### src/rtl/pzc_gap_scheduler.sv
// Orbit-synchronous gap scheduler: locks to bc0, decodes the long gap into a
// bunch-train mask and a tracker correction window, with orbit-aligned config.
module pzc_gap_scheduler #(
  parameter int unsigned ORBIT_LEN     = 3564,
  parameter int unsigned BCW           = 12,
  parameter int unsigned GAP_START_DEF = 3443,
  parameter int unsigned GAP_LEN_DEF   = 121,
  parameter int unsigned GUARD_DEF     = 8,
  parameter int unsigned BT_NUM        = 16,
  parameter int unsigned LOCK_CNT      = 4
) (
  input  logic           clk,
  input  logic           rst,
  input  logic           bc0,
  input  logic           cfg_we,
  input  logic [1:0]     cfg_addr,
  input  logic [BCW-1:0] cfg_wdata,
  output logic           bt_mask_out,
  output logic           corr_window,
  output logic [BCW-1:0] bc_count,
  output logic           locked,
  output logic           orbit_err,
  output logic [15:0]    gap_count
);

  localparam int unsigned GCW = $clog2(LOCK_CNT + 1);

  typedef enum logic [1:0] {UNLOCKED, SYNCING, LOCKED} state_t;

  state_t         state, state_nxt;
  logic [GCW-1:0] good_cnt, good_nxt;
  logic [BCW-1:0] bc_nxt;
  logic           err_nxt;
  logic           at_end;
  logic           copy;
  logic           in_gap;
  logic [BCW-1:0] off;
  logic [BCW:0]   off_guard;
  logic [BCW-1:0] sh_start, sh_len, sh_guard;
  logic [BCW-1:0] sh_start_nxt, sh_len_nxt, sh_guard_nxt;
  logic [BCW-1:0] act_start, act_len, act_guard;
  logic [BCW-1:0] act_start_nxt, act_len_nxt, act_guard_nxt;

  // Modular distance from gap start; the 12-bit wrap of the intermediate sum is harmless.
  function automatic logic [BCW-1:0] gap_off(input logic [BCW-1:0] bc,
                                             input logic [BCW-1:0] start);
    if (bc >= start) return bc - start;
    else             return bc - start + BCW'(ORBIT_LEN);
  endfunction

  function automatic logic gap_hit(input logic [BCW-1:0] bc,
                                   input logic [BCW-1:0] start,
                                   input logic [BCW-1:0] len);
    return (len != '0) && (gap_off(bc, start) < len);
  endfunction

  assign at_end    = (bc_count == BCW'(ORBIT_LEN - 1));
  assign locked    = (state == LOCKED);
  assign off       = gap_off(bc_count, act_start);
  assign off_guard = {1'b0, off} + {1'b0, act_guard};
  assign in_gap    = locked && gap_hit(bc_count, act_start, act_len);

  assign bt_mask_out = ~in_gap;
  assign corr_window = in_gap && (off >= BCW'(BT_NUM)) && (off_guard < {1'b0, act_len});

  always_comb begin
    state_nxt = state;
    good_nxt  = good_cnt;
    err_nxt   = 1'b0;
    bc_nxt    = (bc0 || at_end) ? '0 : bc_count + 1'b1;
    case (state)
      UNLOCKED: begin
        if (bc0) begin
          state_nxt = SYNCING;
          good_nxt  = '0;
        end
      end
      SYNCING: begin
        if (bc0 && at_end) begin
          good_nxt = good_cnt + 1'b1;
          if (good_cnt == GCW'(LOCK_CNT - 1)) state_nxt = LOCKED;
        end else if (bc0 || at_end) begin
          good_nxt = '0;
          err_nxt  = 1'b1;
        end
      end
      LOCKED: begin
        if (bc0 != at_end) begin
          state_nxt = SYNCING;
          good_nxt  = '0;
          err_nxt   = 1'b1;
        end
      end
      default: state_nxt = UNLOCKED;
    endcase
  end

  always_comb begin
    sh_start_nxt = sh_start;
    sh_len_nxt   = sh_len;
    sh_guard_nxt = sh_guard;
    if (cfg_we && (cfg_wdata < BCW'(ORBIT_LEN))) begin
      case (cfg_addr)
        2'd0:    sh_start_nxt = cfg_wdata;
        2'd1:    sh_len_nxt   = cfg_wdata;
        2'd2:    sh_guard_nxt = cfg_wdata;
        default: ;
      endcase
    end
    // Shadow-next feeds active so a write on the orbit boundary lands immediately.
    copy          = (state == UNLOCKED) || bc0 || at_end;
    act_start_nxt = copy ? sh_start_nxt : act_start;
    act_len_nxt   = copy ? sh_len_nxt   : act_len;
    act_guard_nxt = copy ? sh_guard_nxt : act_guard;
  end

  always_ff @(posedge clk or posedge rst) begin
    if (rst) begin
      state     <= UNLOCKED;
      bc_count  <= '0;
      good_cnt  <= '0;
      orbit_err <= 1'b0;
      gap_count <= '0;
      sh_start  <= BCW'(GAP_START_DEF);
      sh_len    <= BCW'(GAP_LEN_DEF);
      sh_guard  <= BCW'(GUARD_DEF);
      act_start <= BCW'(GAP_START_DEF);
      act_len   <= BCW'(GAP_LEN_DEF);
      act_guard <= BCW'(GUARD_DEF);
    end else begin
      state     <= state_nxt;
      bc_count  <= bc_nxt;
      good_cnt  <= good_nxt;
      orbit_err <= err_nxt;
      sh_start  <= sh_start_nxt;
      sh_len    <= sh_len_nxt;
      sh_guard  <= sh_guard_nxt;
      act_start <= act_start_nxt;
      act_len   <= act_len_nxt;
      act_guard <= act_guard_nxt;
      // Count a gap only when it ends with the scheduler still locked on the next cycle.
      if (in_gap && (state_nxt == LOCKED) &&
          !gap_hit(bc_nxt, act_start_nxt, act_len_nxt) && (gap_count != 16'hFFFF))
        gap_count <= gap_count + 16'd1;
    end
  end

endmodule

### config.mk
export PLATFORM = ihp-sg13g2
export DESIGN_NAME = pzc_gap_scheduler
export DESIGN_NICKNAME = d
export VERILOG_FILES = /design/src/rtl/pzc_gap_scheduler.sv
export SDC_FILE = /design/constraint.sdc
export NUM_CORES = 1
export LEC_CHECK = 0
export BUFFER_PORTS_ARGS = -buffer_cell sg13g2_buf_2
export CELL_PAD_IN_SITES_DETAIL_PLACEMENT = 0
export CELL_PAD_IN_SITES_GLOBAL_PLACEMENT = 1
export CORE_MARGIN = 22
export CORE_UTILIZATION = 49
export DETAILED_ROUTE_END_ITERATION = 6
export MAX_ROUTING_LAYER = Metal4
export PLACE_DENSITY = 0.8
export SYNTH_ARGS = -nofsm -noshare
export SYNTH_HDL_FRONTEND = slang
export SYNTH_SLANG_ARGS = --single-unit
### constraint.sdc
create_clock -name clk -period 4.27 [get_ports clk]
set_input_delay 0.854 -clock clk [delete_from_list [all_inputs] [get_ports clk]]
set_output_delay 0.854 -clock clk [all_outputs]
set_load 0.01 [all_outputs]
==> results of run 1 <==
routing by layer:
metal / vias to the layer above / track usage (%)
Metal4: 0 / 0
Metal1: 4148 / -
Metal5: - / -
Metal2: 3632 / 20.50
Metal3: 123 / 16.08
registers in the layout, indices dropped and copies added, names as in the netlist:
signal     count
bc_count      12
act_len       12
sh_start      12
sh_guard      12
state          2
act_guard     12
sh_len        12
good_cnt       3
gap_count     16
orbit_err      1
act_start     12
report_power, final:
group          switching, mW  internal, mW
Combinational          0.720         0.549
Sequential            0.0660          1.50
Clock                  0.298         0.565
Total                   1.08          2.62
kinds of logic (layout without fill, tap and decap cells):
group | Yosys count | in the layout
buffers and inverters | 156 | 321
DFF | 106 | 106
xor gates and xnor gates | 85 | 85
AOI/OAI and AO/OA | 258 | 258
and+or+nand+nor | 442 | 442
muxes | 41 | 41
worst register-to-register path, stage delays in order, from the launching register on:
cell and delay, ns:
dfrbpq_2 0.20, buf_1 0.07, buf_1 0.16, nand4_1 0.14
buf_2 0.12, nor4_2 0.12, buf_2 0.13, a21o_1 0.14
buf_2 0.15, nand3_1 0.28, a21oi_1 0.23, a21o_1 0.16
o21ai_1 0.08, a221oi_1 0.20, or2_1 0.19, nand3_1 0.10
a221oi_1 0.15, a22oi_1 0.13, o21ai_1 0.13, nand4_1 0.16
nand4_1 0.10, nand4_1 0.11, nand3_1 0.09, buf_8 0.10
buf_1 0.14, nand4_1 0.16, xnor2_1 0.12
layout make-up:
type | count | area (um^2)
fill | 1717 | 12740
inverter | 77 | 426.4
timing repair buffer | 221 | 1753
clock inverter | 6 | 32.66
clock buffer | 17 | 749.3
multi-input combinational | 826 | 8742
sequential | 106 | 5200
cells in the final DEF (no fill, tap or decap), types with 2 or more instances in the layout:
| master | count |
|---|---|
| a221oi_1 | 28 |
| nand3b_1 | 13 |
| nand4_1 | 28 |
| inv_1 | 79 |
| buf_8 | 2 |
| xnor2_1 | 71 |
| dfrbpq_1 | 102 |
| and4_1 | 7 |
| and3_1 | 6 |
| o21ai_1 | 98 |
| inv_2 | 4 |
| nand3_1 | 37 |
| a21o_1 | 25 |
| and2_1 | 45 |
| buf_16 | 16 |
| or3_1 | 13 |
| nor2b_1 | 13 |
| nand2_1 | 105 |
| nor2_1 | 77 |
| xor2_1 | 14 |
| or2_1 | 16 |
| nor4_2 | 6 |
| a21oi_1 | 77 |
| nor4_1 | 7 |
| or4_1 | 4 |
| nand2b_1 | 27 |
| mux2_1 | 40 |
| dfrbpq_2 | 4 |
| nor3_2 | 9 |
| a22oi_1 | 20 |
| nor3_1 | 19 |
| buf_1 | 150 |
| a21oi_2 | 9 |
| buf_2 | 69 |
| nor2_2 | 4 |
| nor2b_2 | 2 |
final timing paths:
check,depth (start not counted),from,endpoint
min in group asynchronous,2,rst,good_cnt[1]$_DFFE_PP0P_
max,30,bc_count[0]$_DFF_PP0_,corr_window
min reg2reg,1,gap_count[5]$_DFFE_PP0P_,gap_count[5]$_DFFE_PP0P_
min,1,gap_count[5]$_DFFE_PP0P_,gap_count[5]$_DFFE_PP0P_
max reg2reg,26,bc_count[0]$_DFF_PP0_,gap_count[5]$_DFFE_PP0P_
max in group asynchronous,5,rst,sh_len[0]$_DFF_PP1_
per-stage QoR:
| stage | instance area, um^2 | hold WS (ns) | setup slack (ns) |
|---|---|---|---|
| 6_report | 16900 | 0.2890 | -0.08047 |
| 5_1_grt | 16900 | 0.3107 | -0.3700 |
| 4_1_cts | 16650 | 0.2943 | 0.0007547 |
| 3_5_place_dp | 15590 | 0.2841 | -0.04067 |
| 3_3_place_gp | 15590 | 0.2811 | 0.01130 |
| 2_1_floorplan | 14910 | 0.2698 | 0.2592 |
what timing repair did:
item                                    4_1_cts  5_1_grt
gates cloned                                  0        0
resized for setup                            19       20
setup buffers                                23       22
pin swaps                                    24       42
endpoints found under the setup margin        2       18
==> flow_summary.yaml, run 1 <==
synth:
  avgSynthCellArea_um2: 13.70
  syn_inst: 1088
  synth_fp_nets: 1106
  yosys-top-cells-count: "106 x dfrbpq_1, 105 x nand2_1, 98 x o21ai_1"
  synth-simple-area-share_pct: 26.58
  ys.flop_type: "dfrbpq_1"
  synth-compound-area-share_pct: 17.63
  synthesis.area_um2: 14910
  yosys_register_bits: 106
  synthMuxAreaShare_pct: 4.989
  synth_xor_area_share_pct: 8.275
  yosysSeqAreaShare_pct: 34.83
  synth.most_common_cell: "dfrbpq_1"
  yosysWarnings: 1
  synth_comb_area_leader: "simple AND/OR/NAND/NOR gates"
  yosysUniqueCellTypes: 36
  yosysTopAreaCell: "dfrbpq_1"
  yosys.area.top_type_share_pct: 34.83
  synth_area_leaders: "dfrbpq_1 35%, xnor2_1 6.9%, o21ai_1 6.0%"
cts:
  insertion_delay_ns: 0.30
  clockBufferDepth: 2
  htree_num_levels: 4
  cts_buffers: 17
  cts_tree: "built"
  cts_hold_buffers: 0
  clockRootBuffer: "buf_8"
  cts.sinks: 106
  clk_pin_slew_worst_paths_ns: 0.03
sta:
  timing.final.crit_share_pct: 101.9
  hold_viol: 0
  fin_crit_ns: 4.350
  clock_skew_ns: 0.008547
  setup_viol: 1
  grt_setup_unrepaired: "true"
  drv_fanout: 1
  setup_slack_ns: -0.08047
  worst_pin_slew_ns: 0.3667
  slew_headroom_pct: 85.38
  fmax_mhz: 229.9
  finalSetupTns_ns: -0.08047
  slew_violations: 0
route:
  dr_wl_metal4_um: 661
  drc: 0
  vias: 7903
  drt_first_pass_iters: 5
  metal3WireLength_mm: 15.80
  drt-metal2-wl_mm: 15.69
  drt_iter0_markers: 364
  maxUsedRoutingLayer: "Metal4"
  avgViaCountPerCell: 6.307
  wirelength_mm: 32.15
  detail-route-antenna-nets: 0
  wl_per_cell_um: 25.66
die:
  start_util_pct: 50.31
  nWellTaps: 0
  core_area_um2: 29640
  fp.dieH_um: 218.4
  die-width_um: 218.4
  rows: 45
  dieArea_um2: 47720
  io_pins: 50
worst_setup_path:
  cp_num_buf_inv: 13
  required_ns: 3.42
  cpMostUsedCell: "buf_1"
  crit_path_end_kind: "primary output"
  cp_data_arrival_time_ns: 3.50
  path_delay_family: "buffers and inverters"
  cpPeakStageDelay_ns: 0.25
  cp_slowest_cell: "or4_1"
  cp_max_fo: 5
  start_kind: "register"
  r2r_slack_ns: 0.32
  crit_type: "reg2out"
layout:
  final_cells: 1253
  num_antenna_cells: 0
  nets: 1267
  final_layout_size_suffix_gt1_share_pct: 10.53
  area_growth_pct: 13.36
  final_util_pct: 57.03
global_routing:
  track_usage_pct: 12.54
  grt_max_degree: 17
  grt_pass1_vias: 7939
  grt_remaining_overflow: 0
  antenna_found_initial: 0
  grt_pass1_wl_mm: 50.38
placement:
  gp_congestion: 0.6427
  io_buffer_count: 49
  dp_hpwl_mm: 25.86
  dp.cells: 1185
outcome:
  violations: "fanout limit, setup timing"
  status: "finished, violations left"
flow_run:
  cap_violations: 0
pwr:
  power_leakage_nw: 875.3
  p_total_mw: 3.699
  vdd_drop_max_mv: 3.582
  powerDensity_nw_per_um2: 218.8
min_path:
  hold_class: "reg2reg"
(Power assumes the default switching activity.)
==> run 2: changes to the inputs <==
Settings changed: CORE_ASPECT_RATIO from default to 0.75.
==> flow_summary.yaml, run 2 (synthesized netlist as in run 1, its figures left out) <==
placement:
  io_buffer_count: 49
  dp_hpwl_mm: 26.91
  placed_area_um2: 15890
  gp_congestion: 0.6136
  dp.cells: 1225
sta:
  setup_viol: 1
  fmax_mhz: 228.9
  clock_skew_ns: 0.008066
  setup_slack_ns: -0.09919
  slew_headroom_pct: 83.85
  fin_crit_ns: 4.369
  worst_pin_slew_ns: 0.4049
  drv_fanout: 1
  timing.final.crit_share_pct: 102.3
  grt_setup_unrepaired: "true"
  slew_violations: 0
  hold_viol: 0
  finalSetupTns_ns: -0.09919
  whs_ns: 0.2895
worst_setup_path:
  endpoint: "corr_window"
  rr_worst_depth: 23
  cp_data_arrival_time_ns: 3.52
  cp_max_fo: 5
  crit_type: "reg2out"
  cp-startpoint: "act_start[0]$_DFF_PP1_"
  crit_path_end_kind: "primary output"
  timing.rr.start: "bc_count[1]$_DFF_PP0_"
  required_ns: 3.42
  reg2reg_to: "gap_count[14]$_DFFE_PP0P_"
  r2r_slack_ns: 0.35
  start_kind: "register"
die:
  dieArea_um2: 47880
  nWellTaps: 0
  start_util_pct: 50.29
  rows: 39
  io_pins: 50
  fp.dieH_um: 195.1
  die-width_um: 245.4
  core_area_um2: 29650
route:
  drt_iter0_markers: 401
  wl_per_cell_um: 25.58
  detail-route-antenna-nets: 0
  wirelength_mm: 33.84
  drt_first_pass_iters: 5
  avgViaCountPerCell: 6.273
  drc: 0
  vias: 8299
layout:
  final_layout_size_suffix_gt1_share_pct: 11.26
  final_common_cell: "buf_1"
  largest_register_ffs: 16
  regMostFlops: "gap_count"
  final_cell_mix: "209 x buf_1, 100 x nand2_1, 99 x dfrbpq_1"
  num_antenna_cells: 0
  final_area_um2: 17470
  final_cells: 1323
  nets: 1337
  area_growth_pct: 17.18
  fillers: 1669
pwr:
  p_total_mw: 3.758
  power_leakage_nw: 851.6
  powerDensity_nw_per_um2: 215.1
  vdd_drop_max_mv: 5.292
cts:
  clk_pin_slew_worst_paths_ns: 0.03
  htree_num_levels: 4
  cts_tree: "built"
  cts.sinks: 106
  cts_hold_buffers: 0
  clockRootBuffer: "buf_8"
  clockBufferDepth: 2
  cts_buffers: 17
  insertion_delay_ns: 0.31
min_path:
  hold_class: "reg2reg"
  holdPathStages: 1
flow_run:
  cap_violations: 0
global_routing:
  track_usage_pct: 12.75
  grt_pass1_vias: 8462
  grt_remaining_overflow: 0
  antenna_found_initial: 0
  grt_pass1_wl_mm: 52.76
  grt_max_degree: 17
outcome:
  status: "finished, violations left"
  violations: "fanout limit, setup timing"
## run 2: critical path: stages, from the launching register on
cell,delay (ns)
dfrbpq_2,0.18
nor2_2,0.07
a21o_2,0.14
buf_1,0.09
a21oi_1,0.08
o21ai_1,0.17
o21ai_1,0.11
a22oi_1,0.17
buf_2,0.13
o21ai_1,0.07
a22oi_1,0.16
and3_1,0.19
o21ai_1,0.07
a21o_1,0.15
a221oi_1,0.19
buf_2,0.15
buf_1,0.08
a21oi_1,0.05
nor3_2,0.14
buf_2,0.11
buf_1,0.06
buf_1,0.07
a21oi_1,0.06
nor2_1,0.07
mux2_1,0.18
nor3_2,0.09
nor4_2,0.06
buf_2,0.10
## run 2: cell type report
class,count,area [um^2],share of cell area [%]
multi-input combinational,826,8738,50.01
clock inverter,6,32.66,0.1869
sequential,106,5206,29.79
clock buffer,17,749.3,4.289
inverter,77,426.4,2.440
timing repair buffer,291,2321,13.28
## run 2: worst min path at each step
| stage | start | endpoint | slack [ns] |
|---|---|---|---|
| 2_1_floorplan | sh_guard[0]$_DFF_PP0_ | sh_guard[0]$_DFF_PP0_ | 0.27 |
| 3_3_place_gp | gap_count[10]$_DFFE_PP0P_ | gap_count[10]$_DFFE_PP0P_ | 0.28 |
| 3_5_place_dp | gap_count[1]$_DFFE_PP0P_ | gap_count[1]$_DFFE_PP0P_ | 0.28 |
| 4_1_cts | gap_count[7]$_DFFE_PP0P_ | gap_count[7]$_DFFE_PP0P_ | 0.29 |
| 5_1_grt | gap_count[5]$_DFFE_PP0P_ | gap_count[5]$_DFFE_PP0P_ | 0.31 |
| 6_report | gap_count[7]$_DFFE_PP0P_ | gap_count[7]$_DFFE_PP0P_ | 0.29 |
## run 2: routing by layer
| layer | wire length [um] | track usage, % | vias to the layer above | share of wire, % |
|---|---|---|---|---|
| Metal3 | 17080 | 17.28 | 197 | 50 |
| Metal4 | 863 | 0 | 0 | 2.6 |
| Metal5 | 0 | - | - | 0 |
| Metal2 | 15890 | 19.69 | 3816 | 47 |
| Metal1 | - | - | 4286 | - |
## run 2: power breakdown
group	switching (mW)	total (mW)	internal (mW)
Clock	0.299	0.865	0.566
Sequential	0.0658	1.57	1.50
Combinational	0.739	1.33	0.587
Total	1.10	3.76	2.65
## run 2: per-stage QoR
stage	worst slack (ns)	util, %
2_1_floorplan	0.2592	-
3_3_place_gp	-0.1459	53.61
3_5_place_dp	-0.1840	53.61
4_1_cts	0.005376	57.43
5_1_grt	-0.3167	58.93
6_report	-0.09919	58.93
## run 2: repair_timing
item,CTS,global route
endpoints found under the hold margin,0,0
setup endpoints to repair,2,18
pin swaps,24,37
setup buffers,35,40
gates resized for setup,19,31
